===== config.mk =====
export PLATFORM = ihp-sg13g2
export DESIGN_NAME = aes_spi_scheduler
export DESIGN_NICKNAME = d
export VERILOG_FILES = /design/src/rtl/aes_spi_scheduler.sv
export SDC_FILE = /design/constraint.sdc
export NUM_CORES = 1
export LEC_CHECK = 0
export BUFFER_PORTS_ARGS = -buffer_cell sg13g2_buf_2
export CAP_MARGIN = 30
export CORE_MARGIN = 18
export CORE_UTILIZATION = 50
export DETAILED_ROUTE_END_ITERATION = 8
export HOLD_SLACK_MARGIN = 0.02
export PLACE_DENSITY = 0.77
export SYNTH_ARGS = -nofsm -noshare
export SYNTH_HDL_FRONTEND = slang
export SYNTH_SLANG_ARGS = --single-unit
export TNS_END_PERCENT = 5

===== constraint.sdc =====
create_clock -name clk -period 21.8 [get_ports clk]
set_clock_uncertainty 0.2 [all_clocks]
set_input_delay 2.18 -clock clk [delete_from_list [all_inputs] [get_ports clk]]
set_output_delay 2.18 -clock clk [all_outputs]
set_load 0.1 [all_outputs]

===== src/rtl/aes_spi_scheduler.sv =====
`default_nettype none
// ============================================================================
//  Module   : aes_spi_scheduler
//  Purpose  : Round-robin SPI master shared by the encrypt/decrypt requesters;
//             sends {data, key}, idles LAT SCLK periods, reads back 128 bits.
//  Revision : 1.0 - initial release
// ============================================================================
module aes_spi_scheduler #(
    parameter int Nk  = 4,
    parameter int DIV = 1,
    parameter int LAT = 12
) (
    input  logic              clk,
    input  logic              rst,
    input  logic              req_enc,
    input  logic              req_dec,
    input  logic [127:0]      data_enc,
    input  logic [127:0]      data_dec,
    input  logic [Nk*32-1:0]  key_enc,
    input  logic [Nk*32-1:0]  key_dec,
    output logic              ack_enc,
    output logic              ack_dec,
    output logic              done_enc,
    output logic              done_dec,
    output logic [127:0]      result,
    output logic              busy,
    output logic              sclk,
    output logic              mosi,
    input  logic              miso,
    output logic              cs_enc_n,
    output logic              cs_dec_n
);

    localparam int N_TX  = 128 + 32 * Nk;
    localparam int CNT_W = $clog2(N_TX + 1);
    localparam int PH_W  = (DIV > 1) ? $clog2(DIV) : 1;

    localparam logic [1:0] c_idle = 2'd0;
    localparam logic [1:0] c_send = 2'd1;
    localparam logic [1:0] c_wait = 2'd2;
    localparam logic [1:0] c_recv = 2'd3;

    localparam logic [PH_W-1:0]  c_ph_last   = PH_W'(DIV - 1);
    localparam logic [CNT_W-1:0] c_send_last = CNT_W'(N_TX - 1);
    localparam logic [CNT_W-1:0] c_wait_last = CNT_W'((LAT > 0) ? LAT - 1 : 0);
    localparam logic [CNT_W-1:0] c_recv_last = CNT_W'(127);

    logic [1:0]       r_state;
    logic [1:0]       w_next_state;
    logic [PH_W-1:0]  r_phase;
    logic             r_sclk;
    logic [CNT_W-1:0] r_cnt;
    logic [N_TX-1:0]  r_tx;
    logic [127:0]     r_rx;
    logic [127:0]     r_result;
    logic             r_owner;      // 1 = decrypt requester
    logic             r_last;       // 1 = decrypt was granted last
    logic             r_done_enc;
    logic             r_done_dec;

    logic w_ph_end;
    logic w_rise;
    logic w_fall;
    logic w_cnt_end;
    logic w_step_done;
    logic w_grant_ok;
    logic w_pick_enc;
    logic w_grant_enc;
    logic w_grant_dec;
    logic w_busy;

    assign w_ph_end    = (r_phase == c_ph_last);
    assign w_rise      = ~r_sclk & w_ph_end;
    assign w_fall      = r_sclk & w_ph_end;
    assign w_step_done = w_fall & w_cnt_end;
    assign w_busy      = (r_state != c_idle);

    // No grant in the done cycle, so ack and done never coincide.
    assign w_grant_ok  = (r_state == c_idle) & ~r_done_enc & ~r_done_dec;
    assign w_pick_enc  = req_enc & (~req_dec | r_last);
    assign w_grant_enc = w_grant_ok & w_pick_enc;
    assign w_grant_dec = w_grant_ok & req_dec & ~w_pick_enc;

    always_comb begin
        w_cnt_end = 1'b0;
        case (r_state)
            c_send:  w_cnt_end = (r_cnt == c_send_last);
            c_wait:  w_cnt_end = (r_cnt == c_wait_last);
            c_recv:  w_cnt_end = (r_cnt == c_recv_last);
            default: w_cnt_end = 1'b0;
        endcase
    end

    always_ff @(posedge clk or posedge rst) begin
        if (rst) begin
            r_state <= c_idle;
        end else begin
            r_state <= w_next_state;
        end
    end

    always_comb begin
        w_next_state = r_state;
        case (r_state)
            c_idle:  if (w_grant_enc | w_grant_dec) w_next_state = c_send;
            c_send:  if (w_step_done) w_next_state = (LAT == 0) ? c_recv : c_wait;
            c_wait:  if (w_step_done) w_next_state = c_recv;
            c_recv:  if (w_step_done) w_next_state = c_idle;
            default: w_next_state = c_idle;
        endcase
    end

    always_comb begin
        ack_enc  = w_grant_enc;
        ack_dec  = w_grant_dec;
        busy     = w_busy;
        mosi     = (r_state == c_send) ? r_tx[N_TX-1] : 1'b0;
        cs_enc_n = ~(w_busy & ~r_owner);
        cs_dec_n = ~(w_busy & r_owner);
    end

    // Bit counter and shift registers advance on the SCLK falling edge;
    // MISO is taken on the rising edge, matching the slaves' sampling.
    always_ff @(posedge clk or posedge rst) begin
        if (rst) begin
            r_phase    <= '0;
            r_sclk     <= 1'b0;
            r_cnt      <= '0;
            r_tx       <= '0;
            r_rx       <= '0;
            r_result   <= '0;
            r_owner    <= 1'b0;
            r_last     <= 1'b1;
            r_done_enc <= 1'b0;
            r_done_dec <= 1'b0;
        end else begin
            r_done_enc <= 1'b0;
            r_done_dec <= 1'b0;
            if (w_grant_enc | w_grant_dec) begin
                r_tx    <= w_grant_dec ? {data_dec, key_dec} : {data_enc, key_enc};
                r_owner <= w_grant_dec;
                r_last  <= w_grant_dec;
                r_phase <= '0;
                r_sclk  <= 1'b0;
                r_cnt   <= '0;
            end else if (w_busy) begin
                if (w_ph_end) begin
                    r_phase <= '0;
                    r_sclk  <= ~r_sclk;
                end else begin
                    r_phase <= r_phase + 1'b1;
                end
                if (w_rise && (r_state == c_recv)) begin
                    r_rx <= {r_rx[126:0], miso};
                end
                if (w_fall) begin
                    r_cnt <= w_cnt_end ? '0 : r_cnt + 1'b1;
                    if (r_state == c_send) begin
                        r_tx <= {r_tx[N_TX-2:0], 1'b0};
                    end
                    if ((r_state == c_recv) && w_cnt_end) begin
                        r_result   <= r_rx;
                        r_done_enc <= ~r_owner;
                        r_done_dec <= r_owner;
                    end
                end
            end
        end
    end

    assign done_enc = r_done_enc;
    assign done_dec = r_done_dec;
    assign result   = r_result;
    assign sclk     = r_sclk;

endmodule
`default_nettype wire


==> impl_metrics.env, run 1 <==
export IMPL_nets=3526
export IMPL_crit_chain="buf_2 > nand2_1 > nand3_1 > inv_4 > buf_2"
export IMPL_dieWidth_um=331
export IMPL_critPathRequiredTime_ns=19.42
export IMPL_diodes=0
export IMPL_post_route_period_util=0.237
export IMPL_worstSetupEndpointType="output pin"
export IMPL_grt_pass1_vias=20600
export IMPL_setup_violations=0
export IMPL_syn_nets=2633
export IMPL_pwr_share_comb=0.023
export IMPL_initial_core_util=0.507
export IMPL_fmax_mhz=194
export IMPL_hold_start="r_tx[0]$_DFFE_PP0P_"
export IMPL_dr_pass1_iters=5
export IMPL_post_drt_wl_per_cell_um=34.7
export IMPL_cts_sinks=528
export IMPL_seq_area_frac_synth=0.595
export IMPL_std_cell_rows=77
export IMPL_p_sw_uw=325
export IMPL_p_int_uw=1980
export IMPL_ctsHoldBuffers=0
export IMPL_synthTopCellsByArea="dfrbpq_1, mux2_1, a22oi_1, o21ai_1, inv_1"
export IMPL_critPathArrivalTime_ns=2.78
export IMPL_nWellTaps=0
export IMPL_rsz0062_at_grt="no"
export IMPL_dr_total_vias=19900
export IMPL_fp_coreArea_mm2=0.0858
export IMPL_cp_start_kind="primary input"
export IMPL_critPathBufInv=3
export IMPL_gr_usage_all_layers=0.120
export IMPL_drive_above_1_share=0.249
export IMPL_cp_common_cell="buf_2"
export IMPL_die_area_mm2=0.110
export IMPL_synth_area_mm2=0.0435
export IMPL_avgSynthCellArea_um2=20.6
export IMPL_ys_warnings_count=1
export IMPL_grt_pass1_wl_um=154000
export IMPL_power_uw=2310
export IMPL_final_antenna_net_count=0
export IMPL_cpPeakStageDelay_ns=0.22
export IMPL_fin_ws_ns=16.64
export IMPL_synth_cell_types=31
export IMPL_maxCapViolations=0
export IMPL_drv_fanout=1
export IMPL_timing_hold_violations_final=0
export IMPL_root_buffer="buf_16"
export IMPL_grt_overflow_total=0
export IMPL_min_period_ns=5.16
export IMPL_syn_inst=2116
export IMPL_drtIter0Drc=1366
export IMPL_min_delay_path_class="flop to flop"
export IMPL_slew_headroom=0.790
export IMPL_worst_pin_slew_ns=0.527
export IMPL_cts_inserted_buffers=83
export IMPL_place_ws_ns=16.66
export IMPL_setup_tns_ns=0
export IMPL_vias_per_cell=6.58
export IMPL_cts_setup_buffers=0
export IMPL_antenna_found_initial=0
export IMPL_crit_fanout=3
export IMPL_yosys_area_top_type_share=0.595
export IMPL_yosysMostFrequentCell="dfrbpq_1"
export IMPL_r2r_start="r_state[0]$_DFFE_PP0P_"
export IMPL_wl_um=105000
export IMPL_dp_hpwl_um=81900
export IMPL_cts_resized=0
export IMPL_drc=0
export IMPL_seqPwrFrac=0.567
export IMPL_path_class="primary input to output pin"
export IMPL_syn_to_final_growth_pct=24.1
export IMPL_failed_checks="max-fanout violations"
export IMPL_synth_top_area_cell="dfrbpq_1"
export IMPL_status="finished with violations"
export IMPL_vdd_drop_max_v=0.00107
export IMPL_cts_max_path_buffers=3
export IMPL_p_sw_frac=0.141
export IMPL_slew_violations=0
export IMPL_clkPwrFrac=0.410
export IMPL_leakage_uw=2.45
export IMPL_synthFlopType="dfrbpq_1"
export IMPL_cts_tree="built"
export IMPL_ys_seq_elements=528
export IMPL_die_h_um=331
export IMPL_ys_top_cells_by_count="dfrbpq_1, a22oi_1, mux2_1"
export IMPL_crit_start="req_dec"
export IMPL_crit_path_top_delay_cell="buf_2"
export IMPL_clk_latency_ns=0.33
export IMPL_cts_max_level=4
export IMPL_grt_max_degree=17
export IMPL_routabilityCongestion=0.648
export IMPL_portBuffers=653
export IMPL_p_per_area_mw_per_mm2=42.8
export IMPL_clkTransAtPathRegs_ns=0.02
export IMPL_ioPinCount=654
export IMPL_path_delay_family="buffers and inverters"
## tightest hold or removal path, cell delays in order (launching register included)
cell and delay (ns):
dfrbpq_1 0.17, nand2_1 0.04, nand2_1 0.04
## state kept, by name, summed over array words and instances, names as in the netlist
signal,count
r_tx,256
r_rx,128
result,128
r_cnt,9
r_state,2
done_dec,1
done_enc,1
r_last,1
r_owner,1
sclk,1
## per-layer routing
metal,global-route usage,vias up,wire length [um],share of wire
Metal5,0,-,109,0.0010
Metal4,0.00310,14,3940,0.038
Metal3,0.202,584,49700,0.47
Metal2,0.282,9406,51200,0.49
Metal1,-,9876,-,-
## layout make-up
cell class | instances | area [um2]
clock buffers | 97 | 4400
fillers | 3898 | 31800
inverters | 221 | 1210
multi-input cells | 1178 | 14100
flip-flops and latches | 528 | 25900
repair buffers | 997 | 8420
## cells by family after synthesis
kind of cell | after synthesis | synth area share
AO/OA/AOI/OAI | 734 | 0.171
XOR/XNOR | 6 | 0.00200
buffers and inverters | 410 | 0.0811
flip-flops | 528 | 0.595
multiplexers | 295 | 0.123
AND/OR/NAND/NOR | 143 | 0.0283
## stage by stage
stage          instance area, um2  instances  utilization  hold slack (ns)
2_1_floorplan               43500       2116            -           0.0621
3_3_place_gp                49600       2924        0.578           0.0740
3_5_place_dp                49600       2924        0.578           0.0795
4_1_cts                     54000       3021        0.630           0.0797
5_1_grt                     54000       3021        0.630           0.0992
6_report                    54000       3021        0.630           0.0815
## final timing paths
| kind | to | slack (ns) | depth (start not counted) |
|---|---|---|---|
| max | ack_enc | 16.64 | 5 |
| min | r_tx[0]$_DFFE_PP0P_ | 0.08 | 2 |
| max in group asynchronous | r_tx[141]$_DFFE_PP0P_ | 17.61 | 10 |
| min reg2reg | r_tx[0]$_DFFE_PP0P_ | 0.08 | 2 |
| min in group asynchronous | r_rx[59]$_DFFE_PP0P_ | 1.99 | 2 |
| max reg2reg | r_tx[175]$_DFFE_PP0P_ | 18.90 | 12 |
## power by group through the flow
stage	Clock, uW	Combinational (uW)	Sequential (uW)
2_1_floorplan	0	11.8	1360
3_3_place_gp	0	51.1	1320
3_5_place_dp	0	52.4	1320
4_1_cts	949	52.9	1310
5_1_grt	983	56.7	1310
6_report	946	53.4	1310
## placed cells by master (no fill, tap or decap), drive strengths merged, types with 2 or more instances in the layout
cell and count:
nand2 51, a22oi 434, nand3 9, buf 1094
a21oi 42, xor2 4, nor4 2, and3 2
dfrbpq 528, nand3b 2, xnor2 2, mux2 295
nand2b 8, nor2 10, or2 2, o21ai 256
nand4 4, nor2b 42, and2 5, inv 221
nor3 4
(Power assumes the default switching activity.)
==> run 2: changes to the inputs <==
--- a/config.mk
+++ b/config.mk
@@ -8,10 +8,10 @@
 export BUFFER_PORTS_ARGS = -buffer_cell sg13g2_buf_2
 export CAP_MARGIN = 30
 export CORE_MARGIN = 18
-export CORE_UTILIZATION = 50
+export CORE_UTILIZATION = 49
 export DETAILED_ROUTE_END_ITERATION = 8
 export HOLD_SLACK_MARGIN = 0.02
-export PLACE_DENSITY = 0.77
+export PLACE_DENSITY = 0.79
 export SYNTH_ARGS = -nofsm -noshare
 export SYNTH_HDL_FRONTEND = slang
 export SYNTH_SLANG_ARGS = --single-unit
==> constraint.sdc (replaced) <==
create_clock -name clk -period 4.6 [get_ports clk]
set_clock_uncertainty 0.2 [all_clocks]
set_input_delay 0.46 -clock clk [delete_from_list [all_inputs] [get_ports clk]]
set_output_delay 0.46 -clock clk [all_outputs]
set_load 0.1 [all_outputs]
==> run 2 against run 1 <==
Hold slack gained 0.0011 ns. Largest power group unchanged. First-iteration DRC count grew 5.3%. Clock power grew to 4.7 times the previous value. Utilization shrank 1.5 points. Setup slack lost 15 ns. The flow still finishes with violations (max-fanout violations). Final cell count shrank 0.23%.
==> impl_metrics.env, run 2 (synthesized netlist as in run 1, its figures left out) <==
export IMPL_grt_max_degree=17
export IMPL_nets=3519
export IMPL_ctsHoldBuffers=0
export IMPL_crit_fanout=8
export IMPL_maxCapViolations=0
export IMPL_multiInputGateArea_mm2=0.0141
export IMPL_slew_headroom=0.801
export IMPL_timing_hold_violations_final=0
export IMPL_cts_max_path_buffers=3
export IMPL_crit_chain="nand2_1 > or2_1 > buf_1 > buf_1 > buf_1 > buf_1 > buf_1 > buf_1 > buf_1 > o21ai_1 > a22oi_1"
export IMPL_place_ws_ns=1.82
export IMPL_failed_checks="max-fanout violations"
export IMPL_diodes=0
export IMPL_cp_common_cell="buf_1"
export IMPL_min_delay_path_class="flop to flop"
export IMPL_grt_overflow_total=0
export IMPL_ioPinCount=654
export IMPL_dieWidth_um=334
export IMPL_wl_metal2_um=51300
export IMPL_worst_pin_slew_ns=0.498
export IMPL_initial_core_util=0.496
export IMPL_setup_violations=0
export IMPL_largest_register_ffs=256
export IMPL_drc=0
export IMPL_critPathRequiredTime_ns=4.59
export IMPL_cts_resized=0
export IMPL_vdd_drop_max_v=0.00377
export IMPL_drv_fanout=1
export IMPL_fmax_mhz=395
export IMPL_critPathArrivalTime_ns=2.52
export IMPL_die_area_mm2=0.112
export IMPL_cts_setup_buffers=0
export IMPL_critPathBufInv=7
export IMPL_cpPeakStageDelay_ns=0.25
export IMPL_finalNonFillerCells=3014
export IMPL_min_period_ns=2.53
export IMPL_std_cell_rows=78
export IMPL_fin_ws_ns=2.07
export IMPL_clkTransAtPathRegs_ns=0.02
export IMPL_gr_usage_all_layers=0.117
export IMPL_vias_per_cell=6.64
export IMPL_drive_above_1_share=0.251
export IMPL_path_class="flop to flop"
export IMPL_die_h_um=334
export IMPL_antenna_found_initial=0
export IMPL_cts_tree="built"
export IMPL_clk_latency_ns=0.32
export IMPL_drtIter0Drc=1439
export IMPL_layout_commonest_cell="buf_2"
export IMPL_regArea_mm2=0.0259
export IMPL_dp_hpwl_um=81600
export IMPL_wl_um=104000
export IMPL_dr_pass1_iters=5
export IMPL_cp_start_kind="flop"
export IMPL_p_int_uw=9400
export IMPL_final_cell_mix="buf_2, dfrbpq_1, a22oi_1"
export IMPL_seqPwrFrac=0.568
export IMPL_cts_sinks=528
export IMPL_pwr_share_comb=0.023
export IMPL_grt_pass1_wl_um=154000
export IMPL_status="finished with violations"
export IMPL_post_route_period_util=0.550
export IMPL_p_sw_frac=0.140
export IMPL_slew_violations=0
export IMPL_rsz0062_at_grt="no"
export IMPL_worstSetupEndpointType="flop"
export IMPL_cts_inserted_buffers=83
export IMPL_nWellTaps=0
export IMPL_setup_tns_ns=0
export IMPL_grt_pass1_vias=20500
export IMPL_cts_max_level=4
export IMPL_post_drt_wl_per_cell_um=34.5
export IMPL_path_delay_family="buffers and inverters"
export IMPL_root_buffer="buf_16"
export IMPL_routabilityCongestion=0.642
export IMPL_final_antenna_net_count=0
export IMPL_route_metal3_wl_um=49200
export IMPL_portBuffers=653
export IMPL_dp_cells=2917
export IMPL_crit_path_top_delay_cell="buf_1"
export IMPL_dr_total_vias=20000
export IMPL_clkPwrFrac=0.409
export IMPL_top_register="r_tx"
export IMPL_syn_to_final_growth_pct=24.0
export IMPL_wl_metal4_um=3600
export IMPL_fillers=3997
export IMPL_p_sw_uw=1530
export IMPL_fp_coreArea_mm2=0.0877
export IMPL_leakage_uw=2.57
export IMPL_p_per_area_mw_per_mm2=202
==> run 2: tightest hold or removal path: stages (launching register included) <==
cell	delay (ns)
dfrbpq_1	0.17
nand2_1	0.04
nand2_1	0.04
==> run 2: power by group through the flow <==
stage | Clock, uW | Combinational (uW) | Sequential, uW
after floorplan | 0 | 55.1 | 6290
after global routing | 4650 | 262 | 6210
after detailed placement | 0 | 242 | 6260
after global placement | 0 | 235 | 6260
final | 4470 | 246 | 6210
after CTS | 4490 | 244 | 6210
==> run 2: area by class of cell <==
cell class,count,area share
clock buffers,97,0.0815
multi-input cells,1178,0.262
inverters,221,0.0225
flip-flops and latches,528,0.479
repair buffers,990,0.155
==> run 2: final timing paths <==
check	from	end	slack, ns	depth (start not counted)
max in group asynchronous	rst	result[24]$_DFFE_PP0P_	2.80	7
max reg2reg	r_state[0]$_DFFE_PP0P_	r_tx[206]$_DFFE_PP0P_	2.07	11
min reg2reg	r_tx[0]$_DFFE_PP0P_	r_tx[0]$_DFFE_PP0P_	0.08	2
max	r_state[0]$_DFFE_PP0P_	r_tx[206]$_DFFE_PP0P_	2.07	11
min in group asynchronous	rst	r_tx[176]$_DFFE_PP0P_	0.33	3
min	r_tx[0]$_DFFE_PP0P_	r_tx[0]$_DFFE_PP0P_	0.08	2
==> run 2: per-stage QoR <==
step	util	area, um2	power [uW]	hold WS [ns]
after floorplan	-	43500	6350	0.0621
after global placement	0.565	49600	6490	0.0739
after detailed placement	0.565	49600	6500	0.0770
after CTS	0.615	54000	10900	0.0835
after global routing	0.615	54000	11100	0.102
final	0.615	54000	10900	0.0826
==> run 2: routing by layer <==
layer,part of all wire,GRT usage,vias to the layer above
Metal1,-,-,9843
Metal2,0.49,0.274,9573
Metal3,0.47,0.197,588
Metal4,0.035,0.00327,5
Metal5,0.000096,0,-
==> run 3: changes to the inputs <==
--- a/config.mk
+++ b/config.mk
@@ -8,10 +8,10 @@
 export BUFFER_PORTS_ARGS = -buffer_cell sg13g2_buf_2
 export CAP_MARGIN = 30
 export CORE_MARGIN = 18
-export CORE_UTILIZATION = 49
+export CORE_UTILIZATION = 50
 export DETAILED_ROUTE_END_ITERATION = 8
 export HOLD_SLACK_MARGIN = 0.02
-export PLACE_DENSITY = 0.79
+export PLACE_DENSITY = 0.77
 export SYNTH_ARGS = -nofsm -noshare
 export SYNTH_HDL_FRONTEND = slang
 export SYNTH_SLANG_ARGS = --single-unit
==> constraint.sdc (replaced) <==
create_clock -name clk -period 2.4 [get_ports clk]
set_clock_uncertainty 0.2 [all_clocks]
set_input_delay 0.24 -clock clk [delete_from_list [all_inputs] [get_ports clk]]
set_output_delay 0.24 -clock clk [all_outputs]
set_load 0.1 [all_outputs]
==> run 3 against run 2 <==
The run still ends with max-fanout violations unresolved. Power up 97%. Wire length grew 48%. Flip-flop and latch count unchanged. Non-clock buffer count increased by 560. Clock power grew 96%. First-iteration DRC count is 110% higher. Critical path depth grew 1. Register-to-register slack lost 2.0 ns. Hold slack lost 0.0049 ns. Sequential share of layout area is 6.9 points lower. Critical path type is now primary input to flop. Highest routed layer unchanged.
==> impl_metrics.env, run 3 (synthesized netlist as in run 1, its figures left out) <==
export IMPL_status="finished with violations"
export IMPL_failed_checks="max-fanout violations"
export IMPL_critPathArrivalTime_ns=2.40
export IMPL_crit_fanout=8
export IMPL_cts_max_path_buffers=3
export IMPL_nWellTaps=0
export IMPL_crit_path_top_delay_cell="dlygate4sd3_1"
export IMPL_final_antenna_net_count=0
export IMPL_drtIter0Drc=2980
export IMPL_dr_total_vias=26300
export IMPL_vdd_drop_max_v=0.0163
export IMPL_layout_commonest_cell="buf_2"
export IMPL_cts_tree="built"
export IMPL_crit_start="req_enc"
export IMPL_timing_hold_violations_final=0
export IMPL_path_class="primary input to flop"
export IMPL_worstSetupEndpointType="flop"
export IMPL_drive_above_1_share=0.228
export IMPL_path_delay_family="buffers and inverters"
export IMPL_nets=4079
export IMPL_min_period_ns=2.39
export IMPL_fp_coreArea_mm2=0.0858
export IMPL_worst_pin_slew_ns=0.473
export IMPL_clkTransAtPathRegs_ns=0.03
export IMPL_rsz0062_at_grt="yes"
export IMPL_cts_sinks=528
export IMPL_r2r_start="r_state[0]$_DFFE_PP0P_"
export IMPL_crit_chain="dlygate4sd3_1 > buf_2 > nor2_1 > nand2b_2 > buf_1 > buf_2 > buf_1 > buf_2 > buf_2 > o21ai_1 > a22oi_1 > dlygate4sd3_1"
export IMPL_final_cell_mix="buf_2, dfrbpq_1, dlygate4sd3_1"
export IMPL_critPathBufInv=8
export IMPL_p_per_area_mw_per_mm2=341
export IMPL_syn_to_final_growth_pct=44.9
export IMPL_antenna_found_initial=0
export IMPL_grt_pass1_wl_um=212000
export IMPL_std_cell_rows=77
export IMPL_dr_pass1_iters=8
export IMPL_setup_violations=0
export IMPL_dp_hpwl_um=85700
export IMPL_grt_pass1_vias=25100
export IMPL_cp_start_kind="primary input"
export IMPL_clk_latency_ns=0.33
export IMPL_largest_register_ffs=256
export IMPL_leakage_uw=2.16
export IMPL_critPathRequiredTime_ns=2.40
export IMPL_root_buffer="buf_16"
export IMPL_utilization=0.735
export IMPL_ioPinCount=654
export IMPL_top_register="r_tx"
export IMPL_portBuffers=653
export IMPL_dieWidth_um=331
export IMPL_maxCapViolations=0
export IMPL_fin_ws_ns=0.00688
export IMPL_wl_um=154000
export IMPL_die_h_um=331
export IMPL_routabilityCongestion=0.649
export IMPL_gr_usage_all_layers=0.170
export IMPL_min_delay_path_class="primary input to flop"
export IMPL_die_area_mm2=0.110
export IMPL_hold_start="data_enc[65]"
export IMPL_grt_max_degree=17
export IMPL_fmax_mhz=418
export IMPL_post_route_period_util=0.997
export IMPL_cp_common_cell="buf_2"
export IMPL_post_drt_wl_per_cell_um=43.0
export IMPL_slew_violations=0
export IMPL_place_ws_ns=0.307
export IMPL_grt_overflow_total=0
export IMPL_slew_headroom=0.811
export IMPL_drv_fanout=1
export IMPL_diodes=0
export IMPL_cpPeakStageDelay_ns=0.40
export IMPL_vias_per_cell=7.35
export IMPL_drc=0
export IMPL_cts_max_level=4
export IMPL_initial_core_util=0.507
export IMPL_cts_inserted_buffers=83
-- run 3: cell types whose count changed in the layout (fill, tap and decap cells not counted) --
cell / before / now
inv_4: 2 / 1
buf_2: 658 / 690
buf_8: 0 / 11
buf_1: 332 / 327
inv_8: 0 / 1
buf_16: 97 / 99
and3_2: 0 / 1
and3_1: 2 / 1
nand2b_1: 8 / 7
buf_4: 0 / 9
nand2b_2: 0 / 1
dlygate4sd3_1: 0 / 511
-- run 3: worst paths after layout --
| kind | end | slack [ns] | cells past startpoint |
|---|---|---|---|
| max reg2reg | r_tx[210]$_DFFE_PP0P_ | 0.02 | 11 |
| min in group asynchronous | r_cnt[7]$_DFFE_PP0P_ | 0.43 | 3 |
| min reg2reg | r_tx[3]$_DFFE_PP0P_ | 0.10 | 2 |
| min | r_tx[193]$_DFFE_PP0P_ | 0.08 | 3 |
| max in group asynchronous | r_tx[76]$_DFFE_PP0P_ | 0.73 | 7 |
| max | r_tx[133]$_DFFE_PP0P_ | 0.007 | 12 |
-- run 3: layout make-up --
type	count	area, um2
fill	2893	22700
timing repair buffer	1550	17500
multi-input combinational	1178	14100
inverter	221	1220
clock buffer	97	4400
sequential	528	25900
-- run 3: what timing repair did --
action,4_1_cts,5_1_grt
resized for setup,0,12
setup endpoints to repair,0,210
setup buffers,0,6
hold endpoints to repair,259,1
hold buffers,510,1
-- run 3: stage by stage --
step | TNS, ns | cell area, um2 | power (uW) | cells | hold slack [ns]
floorplan | 0 | 43500 | 12100 | 2116 | 0.0621
global placement | 0 | 50200 | 12500 | 2958 | 0.0748
detailed placement | 0 | 50200 | 12500 | 2960 | 0.0896
CTS | 0 | 63000 | 21300 | 3567 | 0.0212
global route | -0.992 | 63100 | 21800 | 3574 | 0.0552
finish | 0 | 63100 | 21500 | 3574 | 0.0777
-- run 3: metal layers --
metal	routed length [um]	vias to the layer above	share of wire	GRT usage
Metal5	834	-	0.0054	0
Metal4	24800	188	0.16	0.0476
Metal3	58400	2647	0.38	0.230
Metal2	69700	12500	0.45	0.426
Metal1	-	11000	-	-
-- run 3: where the power goes --
part	switching, uW	internal [uW]
Sequential	0.546	11900
Combinational	354	523
Clock	2890	5860
-- run 3: worst reg2reg max path: cells and delay by family, from the launching register on --
family          cells  stage delay (ns)
flops               1             0.23
simple gates        2             0.34
buf+inv             7             1.16
compound gates      2             0.30
